File: config.mk
export PLATFORM = asap7
export DESIGN_NAME = pipelined_multiplexer_flat
export DESIGN_NICKNAME = d
export VERILOG_FILES = /design/src/rtl/pipelined_multiplexer_if.sv /design/src/rtl/pipelined_multiplexer.sv /design/src/flat_wrapper.sv
export SDC_FILE = /design/constraint.sdc
export NUM_CORES = 1
export LEC_CHECK = 0
export BUFFER_PORTS_ARGS = -buffer_cell BUFx2_ASAP7_75t_R
export CORE_AREA = 1.2 1.2 13.5 13.7
export CORNER = WC
export CTS_CLUSTER_DIAMETER = 15
export CTS_CLUSTER_SIZE = 30
export DETAILED_ROUTE_END_ITERATION = 8
export DIE_AREA = 0 0 14.7 14.9
export PLACE_DENSITY = 0.79
export SLEW_MARGIN = 20
export SYNTH_ARGS = -nofsm -noshare
export SYNTH_HDL_FRONTEND = slang
export SYNTH_SLANG_ARGS = --single-unit
File: constraint.sdc
# times in ps, capacitances in fF
create_clock -name CLK -period 520 [get_ports CLK]
set_input_delay 26 -clock CLK [delete_from_list [all_inputs] [get_ports CLK]]
set_output_delay 26 -clock CLK [all_outputs]
set_load 10 [all_outputs]
File: src/rtl/pipelined_multiplexer_if.sv
// pipelined_multiplexer_if: beat-side and output-side handshake signals of the registered mux
interface pipelined_multiplexer_if #(
  parameter int DATA_WIDTH = 32,
  parameter int NUM_INPUTS = 5,
  parameter int SEL_WIDTH  = 3
);
  logic [NUM_INPUTS*DATA_WIDTH-1:0] IN_BUS;
  logic [SEL_WIDTH-1:0]             SELECT;
  logic                             IN_VALID;
  logic                             IN_READY;
  logic                             FLUSH;
  logic [DATA_WIDTH-1:0]            OUT;
  logic                             OUT_VALID;
  logic                             OUT_READY;
  logic                             SEL_ERROR;
  modport master (
    output IN_BUS, SELECT, IN_VALID, FLUSH, OUT_READY,
    input  IN_READY, OUT, OUT_VALID, SEL_ERROR
  );
  modport slave (
    input  IN_BUS, SELECT, IN_VALID, FLUSH, OUT_READY,
    output IN_READY, OUT, OUT_VALID, SEL_ERROR
  );
endinterface

File: src/rtl/pipelined_multiplexer.sv
// pipelined_multiplexer: registered N-way mux with valid/ready and a 2-entry skid buffer.
// Optional MUX_ERR_COUNT_EN adds a saturating ERR_COUNT of accepted out-of-range selects.
module pipelined_multiplexer #(
  parameter int                    DATA_WIDTH    = 32,
  parameter int                    NUM_INPUTS    = 5,
  parameter int                    SEL_WIDTH     = 3,
  parameter logic [DATA_WIDTH-1:0] DEFAULT_VALUE = '0
) (
  input logic CLK,
  input logic RESET,
`ifdef MUX_ERR_COUNT_EN
  output logic [15:0] ERR_COUNT,
`endif
  pipelined_multiplexer_if.slave bus
);
  logic [DATA_WIDTH-1:0] sel_data, main_data, skid_data;
  logic sel_ok, main_err, main_valid, skid_err, skid_valid, acc;
  assign sel_ok = 32'(bus.SELECT) < NUM_INPUTS;
  always_comb begin
    sel_data = DEFAULT_VALUE;
    for (int k = 0; k < NUM_INPUTS; k++)
      if (32'(bus.SELECT) == k) sel_data = bus.IN_BUS[k*DATA_WIDTH +: DATA_WIDTH];
  end
  // a beat presented during FLUSH is dropped, so it is never an accept
  assign acc = bus.IN_VALID && !skid_valid && !bus.FLUSH;
  always_ff @(posedge CLK)
    if (RESET) begin
      main_data  <= '0;
      main_err   <= 1'b0;
      main_valid <= 1'b0;
      skid_data  <= '0;
      skid_err   <= 1'b0;
      skid_valid <= 1'b0;
    end else if (bus.FLUSH) begin
      main_valid <= 1'b0;
      skid_valid <= 1'b0;
    end else if (!main_valid || bus.OUT_READY) begin
      if (skid_valid) begin
        main_data  <= skid_data;
        main_err   <= skid_err;
        main_valid <= 1'b1;
        skid_valid <= 1'b0;
      end else begin
        main_valid <= acc;
        if (acc) begin
          main_data <= sel_data;
          main_err  <= !sel_ok;
        end
      end
    end else if (acc) begin
      skid_data  <= sel_data;
      skid_err   <= !sel_ok;
      skid_valid <= 1'b1;
    end
`ifdef MUX_ERR_COUNT_EN
  always_ff @(posedge CLK)
    if (RESET) ERR_COUNT <= '0;
    else if (acc && !sel_ok && ERR_COUNT != 16'hFFFF) ERR_COUNT <= ERR_COUNT + 16'd1;
`endif
  assign bus.OUT       = main_data;
  assign bus.SEL_ERROR = main_err;
  assign bus.OUT_VALID = main_valid;
  assign bus.IN_READY  = !skid_valid;
endmodule
File: src/flat_wrapper.sv
// flat-port wrapper written by rule: the top's interface ports become plain ports
module pipelined_multiplexer_flat 
#(
  parameter int                    DATA_WIDTH    = 32,
  parameter int                    NUM_INPUTS    = 5,
  parameter int                    SEL_WIDTH     = 3,
  parameter logic [DATA_WIDTH-1:0] DEFAULT_VALUE = '0
)
  (CLK, RESET, bus_IN_BUS, bus_SELECT, bus_IN_VALID, bus_FLUSH, bus_OUT_READY, bus_IN_READY, bus_OUT, bus_OUT_VALID, bus_SEL_ERROR);
  pipelined_multiplexer_if #(.DATA_WIDTH(DATA_WIDTH), .NUM_INPUTS(NUM_INPUTS), .SEL_WIDTH(SEL_WIDTH)) bus_i ();
  input logic CLK;
  input logic RESET;
  input wire logic [$bits(bus_i.IN_BUS)-1:0] bus_IN_BUS;
  input wire logic [$bits(bus_i.SELECT)-1:0] bus_SELECT;
  input wire logic [$bits(bus_i.IN_VALID)-1:0] bus_IN_VALID;
  input wire logic [$bits(bus_i.FLUSH)-1:0] bus_FLUSH;
  input wire logic [$bits(bus_i.OUT_READY)-1:0] bus_OUT_READY;
  output wire logic [$bits(bus_i.IN_READY)-1:0] bus_IN_READY;
  output wire logic [$bits(bus_i.OUT)-1:0] bus_OUT;
  output wire logic [$bits(bus_i.OUT_VALID)-1:0] bus_OUT_VALID;
  output wire logic [$bits(bus_i.SEL_ERROR)-1:0] bus_SEL_ERROR;
  assign bus_i.IN_BUS = bus_IN_BUS;
  assign bus_i.SELECT = bus_SELECT;
  assign bus_i.IN_VALID = bus_IN_VALID;
  assign bus_i.FLUSH = bus_FLUSH;
  assign bus_i.OUT_READY = bus_OUT_READY;
  assign bus_IN_READY = bus_i.IN_READY;
  assign bus_OUT = bus_i.OUT;
  assign bus_OUT_VALID = bus_i.OUT_VALID;
  assign bus_SEL_ERROR = bus_i.SEL_ERROR;
  pipelined_multiplexer #(.DATA_WIDTH(DATA_WIDTH), .NUM_INPUTS(NUM_INPUTS), .SEL_WIDTH(SEL_WIDTH), .DEFAULT_VALUE(DEFAULT_VALUE)) u_core (.CLK(CLK), .RESET(RESET), .bus(bus_i));
endmodule
File: asap7_excerpts/config.mk
# Some lines of asap7/config.mk
# A value set with ?= is a default, which the design's own settings replace.
export DONT_USE_CELLS          = *x1p*_ASAP7* *xp*_ASAP7*
export DONT_USE_CELLS          += SDF* ICG*
export IO_PLACER_H             ?= M4
export IO_PLACER_V             ?= M5
export PLACE_DENSITY ?= 0.60
export MIN_ROUTING_LAYER       ?= M2
export MIN_CLK_ROUTING_LAYER   ?= M4
export MAX_ROUTING_LAYER       ?= M7
File: asap7_excerpts/tech.lef
# Some lines of asap7/lef/asap7_tech_1x_201209.lef
LAYER M1
  TYPE ROUTING ;
  DIRECTION VERTICAL ;
  PITCH 0.036 ;
  WIDTH 0.018 ;
END M1
LAYER M2
  TYPE ROUTING ;
  DIRECTION HORIZONTAL ;
  WIDTH 0.018 ;
  PITCH 0.045 0.036 ;
END M2
LAYER M3
  TYPE ROUTING ;
  DIRECTION VERTICAL ;
  PITCH 0.036 ;
  WIDTH 0.018 ;
END M3
LAYER M4
  TYPE ROUTING ;
  DIRECTION HORIZONTAL ;
  PITCH 0.048 ;
  WIDTH 0.024 ;
END M4
LAYER M5
  TYPE ROUTING ;
  DIRECTION VERTICAL ;
  PITCH 0.048 ;
  WIDTH 0.024 ;
END M5
LAYER M6
  TYPE ROUTING ;
  DIRECTION HORIZONTAL ;
  PITCH 0.064 ;
  WIDTH 0.032 ;
END M6
LAYER M7
  TYPE ROUTING ;
  DIRECTION VERTICAL ;
  PITCH 0.064 ;
  WIDTH 0.032 ;
  TYPE ROUTING ;
  DIRECTION VERTICAL ;
END M7
# Some lines of asap7/lef/asap7sc7p5t_28_R_1x_220121a.lef
SITE asap7sc7p5t
  CLASS CORE ;
  SIZE 0.054 BY 0.270 ;
END asap7sc7p5t
File: asap7_excerpts/setRC.tcl
# Some lines of asap7/setRC.tcl
# kohm/um and fF/um, for estimates until the routed wires are extracted.
set_layer_rc -layer M2 -resistance 4.62311E-02 -capacitance 1.84542E-01
set_layer_rc -layer M3 -resistance 3.63251E-02 -capacitance 1.53955E-01
set_layer_rc -layer M4 -resistance 2.03083E-02 -capacitance 1.89434E-01
set_layer_rc -layer M5 -resistance 1.93005E-02 -capacitance 1.71593E-01
set_layer_rc -layer M6 -resistance 1.18619E-02 -capacitance 1.76146E-01
set_layer_rc -layer M7 -resistance 1.25311E-02 -capacitance 1.47030E-01
set_wire_rc -signal -resistance 3.23151E-02 -capacitance 1.73323E-01
set_wire_rc -clock -resistance 5.13971E-02 -capacitance 1.44549E-01
File: asap7_excerpts/cells.lib
/* Excerpt of the cell library that the flow read, with its values unchanged. Cells: for some kinds
   of gate, the type with the most total area after synthesis. Some cells of the worst setup path
   after synthesis are included. Some of that path's arcs have their delay table, with only the
   index points near the path's slews and loads. Further tables are examples, with their first few
   index points only. Units and nominal conditions, the same in each file, are given once. Other
   cells, attributes and tables are omitted. */
/* asap7/lib/NLDM/asap7sc7p5t_AO_RVT_SS_nldm_211120.lib.gz */
library (asap7sc7p5t_AO_RVT_SS_nldm_211120) {
  delay_model : table_lookup;
  capacitive_load_unit (1,ff);
  leakage_power_unit : "1pW";
  time_unit : "1ps";
  voltage_unit : "1V";
  nom_temperature : 100;
  nom_voltage : 0.63;
  operating_conditions (PVT_0P63V_100C) {
    process : 1;
    temperature : 100;
    voltage : 0.63;
  }
  cell (AO21x1_ASAP7_75t_R) {
    area : 0.08748;
    leakage_power () {
      value : 1595.57;
    }
    pin (Y) {
      direction : output;
      function : "(A1 * A2) + (B)";
      max_capacitance : 46.08;
    }
    pin (A1) {
      direction : input;
      capacitance : 0.514506;
      rise_capacitance : 0.514506;
      fall_capacitance : 0.50706;
    }
    pin (A2) {
      direction : input;
      capacitance : 0.528252;
      rise_capacitance : 0.528014;
      fall_capacitance : 0.528252;
    }
    pin (B) {
      direction : input;
      capacitance : 0.529141;
      rise_capacitance : 0.525341;
      fall_capacitance : 0.529141;
    }
  }
}
/* asap7/lib/NLDM/asap7sc7p5t_INVBUF_RVT_SS_nldm_220122.lib.gz */
library (asap7sc7p5t_INVBUF_RVT_SS_nldm_211120) {
  lu_table_template (delay_template_7x7_x1) {
    variable_1 : input_net_transition;
    variable_2 : total_output_net_capacitance;
  }
  cell (BUFx2_ASAP7_75t_R) {
    area : 0.0729;
    leakage_power () {
      value : 1885.9;
    }
    pin (Y) {
      direction : output;
      function : "A";
      max_capacitance : 92.16;
    }
    pin (A) {
      direction : input;
      capacitance : 0.5065;
      rise_capacitance : 0.5065;
      fall_capacitance : 0.506375;
    }
  }
  cell (BUFx6f_ASAP7_75t_R) {
    area : 0.1458;
    pin (Y) {
      direction : output;
      function : "A";
      max_capacitance : 184.32;
      timing () {
        related_pin : "A";
        timing_sense : positive_unate;
        timing_type : combinational;
        cell_fall (delay_template_7x7_x1) {
          index_1 ("10, 20, 40");
          index_2 ("2.88, 5.76, 11.52");
          values ( \
            "25.3251, 28.6431, 34.2268", \
            "28.8082, 32.1925, 37.8381", \
            "35.6888, 39.0962, 44.7122" \
          );
        }
      }
    }
    pin (A) {
      direction : input;
      capacitance : 1.11924;
      rise_capacitance : 1.11924;
      fall_capacitance : 1.11802;
    }
  }
}
/* asap7/lib/NLDM/asap7sc7p5t_OA_RVT_SS_nldm_211120.lib.gz */
library (asap7sc7p5t_OA_RVT_SS_nldm_211120) {
  power_lut_template (power_template_7x7_x1) {
    variable_1 : input_transition_time;
    variable_2 : total_output_net_capacitance;
  }
  cell (OA211x2_ASAP7_75t_R) {
    area : 0.11664;
    leakage_power () {
      value : 2244.72;
    }
    pin (Y) {
      direction : output;
      function : "(A1 * B * C) + (A2 * B * C)";
      max_capacitance : 92.16;
      internal_power () {
        related_pin : "C";
        when : "(!A1 * A2 * B)";
        rise_power (power_template_7x7_x1) {
          index_1 ("5, 10, 20");
          index_2 ("1.44, 2.88");
          values ( \
            "0.144204, 0.147983", \
            "0.143526, 0.147316", \
            "0.142332, 0.146423" \
          );
        }
      }
    }
    pin (A1) {
      direction : input;
      capacitance : 0.452518;
      rise_capacitance : 0.450054;
      fall_capacitance : 0.452518;
    }
    pin (A2) {
      direction : input;
      capacitance : 0.481403;
      rise_capacitance : 0.481403;
      fall_capacitance : 0.480953;
    }
    pin (B) {
      direction : input;
      capacitance : 0.364942;
      rise_capacitance : 0.364942;
      fall_capacitance : 0.359935;
    }
    pin (C) {
      direction : input;
      capacitance : 0.375156;
      rise_capacitance : 0.375156;
      fall_capacitance : 0.368269;
    }
  }
}
/* asap7/lib/NLDM/asap7sc7p5t_SEQ_RVT_SS_nldm_220123.lib */
library (asap7sc7p5t_SEQ_RVT_SS_nldm_220123) {
  lu_table_template (delay_template_7x7) {
    variable_1 : input_net_transition;
    variable_2 : total_output_net_capacitance;
  }
  power_lut_template (passive_power_template_7x1) {
    variable_1 : input_transition_time;
  }
  cell (DFFHQNx1_ASAP7_75t_R) {
    area : 0.2916;
    leakage_power () {
      value : 3148.24;
    }
    pin (QN) {
      direction : output;
      function : "IQN";
      max_capacitance : 46.08;
      timing () {
        related_pin : "CLK";
        timing_sense : non_unate;
        timing_type : rising_edge;
        cell_rise (delay_template_7x7) {
          index_1 ("5, 10, 20");
          index_2 ("5.76, 11.52, 23.04, 46.08");
          values ( \
            "110.158, 148.157, 222.098, 369.315", \
            "111.962, 149.964, 223.905, 371.122", \
            "115.641, 153.635, 227.579, 374.803" \
          );
        }
      }
    }
    pin (CLK) {
      direction : input;
      capacitance : 0.446638;
      rise_capacitance : 0.446567;
      fall_capacitance : 0.446638;
      internal_power () {
        when : "(!D * !QN)";
        fall_power (passive_power_template_7x1) {
          index_1 ("5, 10, 20");
          values ( \
            "0.451302, 0.449199, 0.445102" \
          );
        }
      }
    }
    pin (D) {
      direction : input;
      capacitance : 0.524726;
      rise_capacitance : 0.524726;
      fall_capacitance : 0.518657;
    }
    ff (IQN,IQNN) {
      clocked_on : "CLK";
      next_state : "!D";
    }
  }
}
/* asap7/lib/NLDM/asap7sc7p5t_SIMPLE_RVT_SS_nldm_211120.lib.gz */
library (asap7sc7p5t_SIMPLE_RVT_SS_nldm_211120) {
  lu_table_template (delay_template_7x7_x1) {
    variable_1 : input_net_transition;
    variable_2 : total_output_net_capacitance;
  }
  cell (NAND2x2_ASAP7_75t_R) {
    area : 0.1458;
    pin (Y) {
      direction : output;
      function : "(!A) + (!B)";
      max_capacitance : 92.16;
      timing () {
        related_pin : "A";
        timing_sense : negative_unate;
        timing_type : combinational;
        cell_fall (delay_template_7x7_x1) {
          index_1 ("160, 320");
          index_2 ("1.44, 2.88, 5.76");
          values ( \
            "28.4768, 36.2858, 48.2691", \
            "33.2281, 44.5056, 62.0532" \
          );
        }
      }
    }
    pin (A) {
      direction : input;
      capacitance : 1.79122;
      rise_capacitance : 1.79122;
      fall_capacitance : 1.73033;
    }
    pin (B) {
      direction : input;
      capacitance : 1.91095;
      rise_capacitance : 1.91095;
      fall_capacitance : 1.90864;
    }
  }
  cell (OR3x1_ASAP7_75t_R) {
    area : 0.08748;
    leakage_power () {
      value : 1201.74;
    }
    pin (Y) {
      direction : output;
      function : "(A) + (B) + (C)";
      max_capacitance : 46.08;
      timing () {
        related_pin : "C";
        timing_sense : positive_unate;
        timing_type : combinational;
        cell_fall (delay_template_7x7_x1) {
          index_1 ("20, 40, 80");
          index_2 ("1.44, 2.88");
          values ( \
            "51.8108, 60.8392", \
            "55.4759, 64.4735", \
            "61.5917, 70.8082" \
          );
        }
      }
    }
    pin (A) {
      direction : input;
      capacitance : 0.549179;
      rise_capacitance : 0.549179;
      fall_capacitance : 0.548439;
    }
    pin (B) {
      direction : input;
      capacitance : 0.510903;
      rise_capacitance : 0.504309;
      fall_capacitance : 0.510903;
    }
    pin (C) {
      direction : input;
      capacitance : 0.511424;
      rise_capacitance : 0.50249;
      fall_capacitance : 0.511424;
    }
  }
}
# Word level (Yosys, flattened, before mapping)
# Cells that the tools add are included.
dict set report classes {
  magnitude_cmp 1
  n_eq_ne 4
  mux 10
  bitwise 2
  n_reduce_logical 13
}
# cell n
set op_table {}
lappend op_table {{$mux W32} 7}
lappend op_table {{$eq A3 B2 Y1 const B} 2}
lappend op_table {{$reduce_and A3 Y1} 2}
lappend op_table {{$logic_not A1 Y1} 4}
lappend op_table {{$eq A3 B1 Y1 const B} 1}
lappend op_table {{$eq A3 B3 Y1 const B} 1}
lappend op_table {{$logic_not A3 Y1} 1}
lappend op_table {{$lt A3 B3 Y1 const B} 1}
lappend op_table {{$mux W1} 3}
lappend op_table {{$reduce_or A3 Y1} 1}
lappend op_table {{$logic_and A1 B1 Y1} 2}
lappend op_table {{$not A1 Y1} 2}
lappend op_table {{$reduce_bool A2 Y1} 1}
lappend op_table {{$reduce_or A2 Y1} 1}
lappend op_table {{$logic_or A1 B1 Y1} 1}
dict set report word_totals {
  regBits 68
  in_bits 168
  output_inout_bits 35
}

# Depth between registers and ports, before layout
dict set report logic_depth {
  depth_word 8
  mapped_depth 8
  depth_no_buf 4
}

# Least setup slack after synthesis
# No wires, ideal clock.
dict set report synth_path {
  kind {reg2reg}
  startpoint {register u_core.skid_valid}
  endpoint {register u_core.skid_data[23]}
  setup_time_ps 27.6
  t_arrival_ps 435.5
  slack_ps 56.9
  stages_incl_launch_ff 8
  period_less_slack_ps 463.1
  cell_sequence {DFFHQNx1 -> NAND2x2 -> OR3x1 -> BUFx6f -> BUFx3 -> NAND2x1 -> OA211x2 -> BUFx2}
}
dict set report synth_via {
  elab_chain_len 4
}
# item line_no
set synth_rtl {}
lappend synth_rtl {{start, declared} pipelined_multiplexer.sv:17} ;# logic sel_ok, main_err, main_valid, skid_err, skid_valid, acc;
lappend synth_rtl {{start signal, assigned} pipelined_multiplexer.sv:33} ;# skid_valid <= 1'b0;
lappend synth_rtl {{start signal, assigned} pipelined_multiplexer.sv:36} ;# skid_valid <= 1'b0;
lappend synth_rtl {{start signal, assigned} pipelined_multiplexer.sv:42} ;# skid_valid <= 1'b0;
lappend synth_rtl {{$logic_not A1 Y1} pipelined_multiplexer.sv:25} ;# assign acc = bus.IN_VALID && !skid_valid && !bus.FLUSH;
lappend synth_rtl {{$logic_and A1 B1 Y1 (2 in a row)} pipelined_multiplexer.sv:25}
lappend synth_rtl {{$reduce_and A3 Y1 (no source line)} -}
lappend synth_rtl {{end signal, assigned} pipelined_multiplexer.sv:51} ;# skid_data <= sel_data;
lappend synth_rtl {{end, declared} pipelined_multiplexer.sv:16} ;# logic [DATA_WIDTH-1:0] sel_data, main_data, skid_data;
# Every way passes these cells.
# A chain may end at the register's enable or synchronous reset.

# Worst setup path in the final report
dict set report layout_path {
  startpoint {register u_core.main_valid (netlist: u_core.bus.OUT_VALID)}
  endpoint {register u_core.main_data[28] (netlist: u_core.bus.OUT[28])}
}
dict set report layout_via {
  elab_chain_len 3
}
# item line_no
set layout_rtl {}
lappend layout_rtl {{start, declared} pipelined_multiplexer.sv:17}
lappend layout_rtl {{start signal, assigned} pipelined_multiplexer.sv:30} ;# main_valid <= 1'b0;
lappend layout_rtl {{start signal, assigned} pipelined_multiplexer.sv:35} ;# main_valid <= 1'b0;
lappend layout_rtl {{start signal, assigned} pipelined_multiplexer.sv:41} ;# main_valid <= 1'b1;
lappend layout_rtl {{$logic_not A1 Y1} pipelined_multiplexer.sv:37} ;# end else if (!main_valid || bus.OUT_READY) begin
lappend layout_rtl {{$logic_or A1 B1 Y1} pipelined_multiplexer.sv:37}
lappend layout_rtl {{$reduce_and A3 Y1 (no source line)} -}
lappend layout_rtl {{end signal, assigned} pipelined_multiplexer.sv:39} ;# main_data <= skid_data;
lappend layout_rtl {{end signal, assigned} pipelined_multiplexer.sv:46} ;# main_data <= sel_data;
lappend layout_rtl {{end, declared} pipelined_multiplexer.sv:16}
# Every way passes these cells.

# Cells and area after synthesis, for the excerpt's cell types
# cell n total_area_um2
set synth_cell_usage {}
lappend synth_cell_usage {DFFHQNx1 68 19.829}
lappend synth_cell_usage {OA211x2 90 10.498}
lappend synth_cell_usage {BUFx2 109 7.946}
lappend synth_cell_usage {AO21x1 89 7.786}
lappend synth_cell_usage {OR3x1 65 5.686}
lappend synth_cell_usage {BUFx6f 3 0.437}
lappend synth_cell_usage {NAND2x2 1 0.146}
lappend synth_cell_usage {{other types (17)} 310 25.850}
lappend synth_cell_usage {{all cells} 735 78.178}

# Slew, load and delay along the worst setup path after synthesis
# No wires, ideal clock.
dict set report synth_launch {
  kind {reg2reg}
  launch_clock_arrival_ps 0.0
}
# cell arc edges input_transition_ps fanout load_cap_fF cell_delay_ps out_arrival_ps
set synth_path_arcs {}
lappend synth_path_arcs {DFFHQNx1 CLK->QN rise->rise 0.0 8 14.90 168.1 168.1}
lappend synth_path_arcs {NAND2x2 A->Y rise->fall 221.7 6 3.08 40.4 208.5}
lappend synth_path_arcs {OR3x1 C->Y fall->fall 48.9 3 2.13 61.2 269.7}
lappend synth_path_arcs {BUFx6f A->Y fall->fall 33.0 10 6.17 37.1 306.8}
lappend synth_path_arcs {BUFx3 A->Y fall->fall 18.1 10 9.30 44.6 351.4}
lappend synth_path_arcs {NAND2x1 B->Y fall->rise 37.7 1 0.36 19.5 370.8}
lappend synth_path_arcs {OA211x2 B->Y rise->rise 23.3 1 0.51 39.5 410.4}
lappend synth_path_arcs {BUFx2 A->Y rise->rise 16.1 1 0.52 25.1 435.5}
dict set report synth_capture {
  t_arrival_ps 435.5
  required_ps 492.4
  slack_ps 56.9
}

==> out/results.ini <==
[hold_path]
hold_path.class=in2reg
hold_depth=4

[clock_tree]
htree_levels=3
cts-buffers-inserted=9
path_clk_slew_ps=34
hold_buffers=7
post-cts-setup-buffer-count=0
root_buffer=BUFx4
cts_tree=done
cts_sinks=68
ctsResizeCount=0
clock_latency_ps=92
clk_path_buf_depth=2

[logic_synthesis]
netlist-cell-type-count=24
ys_ff_latch=68
syn_area_um2=78.2
yosysTopAreaCellShare=0.254
syn_inst=735
syn_avg_cell_area_um2=0.106
synthTopCellsByArea=DFFHQNx1 (25%), OA211x2 (13%), BUFx2 (10%), AO21x1 (10%), OR3x1 (7.3%)
synth_seq_area_share=0.254
synth_top_cell_by_area=DFFHQNx1
synthesis.nets=903
ys.warnings.count=1

[cells_and_area]
drive_gt1_frac=0.485
fillers=812
fin_nets=1008
diodes=0
design_area_um2=89.7
final_cells=935
syn_to_final_growth_pct=14.7

[route]
wl_per_cell_um=2.44
vias=7363
route.detailed.drc=0
avgViaCountPerCell=7.87
drt_first_iter_violations=247
wirelength_um=2280
postRouteAntennaNets=0
firstDrtPassIters=4

[grt]
grt_pass1_vias=6994
grt_max_degree=70
grt_overflow=0
grt_util_all_layers=0.121
grt_pass1_wl_um=3430

[worst_setup_path]
r2r_end=u_core.bus.OUT[28]$_SDFFE_PP0P_
worstPathArrival_ps=511
start_kind=register
endpoint_kind=register
r2r_slack_ps=98
crit_start=u_core.bus.OUT_VALID$_SDFFE_PP0P_
r2r_cells=5
critical_path_class=reg2reg
crit_path_max_fanout=32
worstPathRequired_ps=608
reg2reg_from=u_core.bus.OUT_VALID$_SDFFE_PP0P_
crit_path_end=u_core.bus.OUT[28]$_SDFFE_PP0P_

[pwr]
power_density_nw_per_um2=3660
peakVddDrop_uv=1640
p_leak_nw=1140
finalPower_w=0.000329

[floorplanning]
initial_utilization=0.525
fp.dieH_um=14.9
io_pins=203
fp-row-count=45
die_width_um=14.7
core-area_um2=149
die-area_um2=219

[sta]
min_period_ps=422
finalHoldViolCount=0
fin_setup_tns_ps=0
setup_viol=0
clock-skew-final_ps=5.23
period_share=0.812
worstMarginPinSlew_ps=228
fmax_ghz=2.37
drv_slew=0
rsz0062_at_grt=no
relSlewSlack=0.287

[outcome]
run_status=completed

[job]
cap_viol_max_count=0

[place]
dp_hpwl_um=1590
dp.cells=910
port_buffers=202
place_area_um2=86.8
gp_congestion=0.577

## power by group
group          switching, W  leakage [nW]  internal [W]
clock network     0.0000474          30.9     0.0000429
logic             0.0000566           929     0.0000495
registers        0.00000203           180      0.000129
## metrics by stage
| step | utilization | worst slack [ps] | hold WS, ps |
|---|---|---|---|
| finish | 0.602 | 97.8 | 5.83 |
| global route | 0.602 | 92.8 | 0.973 |
| CTS | 0.598 | 53.2 | 1.41 |
| detailed placement | 0.583 | 91.7 | 53.9 |
| global placement | 0.583 | 101 | 54.6 |
| floorplan | - | 56.9 | 19.0 |
## cells in the final DEF, fill, tap and decap left out, types with 2 or more instances in the layout
master    count
BUFx2       214
OA211x2      90
AO21x1       89
INVx1        68
DFFHQNx1     67
OR3x1        65
AND3x1       37
AND2x2       35
NAND2x1      33
OA21x2       33
OR4x1        33
AND4x1       30
BUFx4         9
AO32x1        7
BUFx3         6
INVx2         4
OR2x2         3
NOR2x1        3
BUFx5         3
INVx3         2
INVx5         2
BUFx10        2
## routing by layer
metal | track usage | wire length (um) | up-vias
M7 | 0 | 0 | -
M6 | 0 | 0 | 0
M5 | 0.0334 | 96 | 0
M4 | 0.0649 | 366 | 105
M3 | 0.244 | 1070 | 707
M2 | 0.249 | 749 | 3782
M1 | - | - | 2769
## flip-flops by register name (all words and copies together), names as in the netlist
register / flops
u_core.bus.SEL_ERROR: 1
u_core.skid_err: 1
u_core.bus.OUT_VALID: 1
u_core.bus.OUT: 32
u_core.skid_valid: 1
u_core.skid_data: 32
## worst max-delay path, stage by stage (launching register included)
cell	delay [ps]
DFFHQNx1	93
NOR2x1	35
OR2x2	77
BUFx5	78
OR4x1	68
OA211x2	50
## layout make-up
cell class                      instances  area (um2)  share of cell area
Sequential cell                        68        19.9               0.221
Clock inverter                          4       0.350             0.00390
Inverter                               72        3.21              0.0358
Clock buffer                           12        1.44              0.0161
Multi-Input combinational cell        463        45.0               0.502
Timing Repair Buffer                  226        17.2               0.192
Tap cell                               90        2.62              0.0293
## Yosys cell counts
| cell | instances |
|---|---|
| BUFx2 | 109 |
| OA211x2 | 90 |
| AO21x1 | 89 |
| INVx1 | 69 |
| DFFHQNx1 | 68 |
| OR3x1 | 65 |
| AND3x1 | 37 |
| AND2x2 | 35 |
| NAND2x1 | 33 |
| OA21x2 | 33 |
| OR4x1 | 33 |
| AND4x1 | 30 |
| BUFx3 | 19 |
| AO32x1 | 7 |
| BUFx6f | 3 |
| INVx2 | 3 |
| NOR2x1 | 3 |
| OR2x2 | 3 |
| AOI211x1 | 1 |
| AOI21x1 | 1 |
| BUFx4f | 1 |
| NAND2x2 | 1 |
| NOR2x2 | 1 |
| OAI21x1 | 1 |
## worst min-delay path by stage
stage / from / endpoint
3_5_place_dp: RESET / u_core.skid_err$_SDFFE_PP0P_
3_3_place_gp: RESET / u_core.skid_err$_SDFFE_PP0P_
6_report: bus_IN_VALID / u_core.bus.OUT_VALID$_SDFFE_PP0P_
2_1_floorplan: RESET / u_core.skid_err$_SDFFE_PP0P_
4_1_cts: bus_IN_VALID / u_core.bus.OUT_VALID$_SDFFE_PP0P_
5_1_grt: bus_IN_VALID / u_core.bus.OUT_VALID$_SDFFE_PP0P_
## logic make-up (layout without fill, tap and decap cells)
group                  Yosys count  after routing  synth area share
AO/OA/AOI/OAI                  222            222             0.293
AND/OR/NAND/NOR                241            241             0.283
buffers and inverters          204            314             0.171
flip-flops                      68             68             0.254
(Power assumes the default switching activity.)
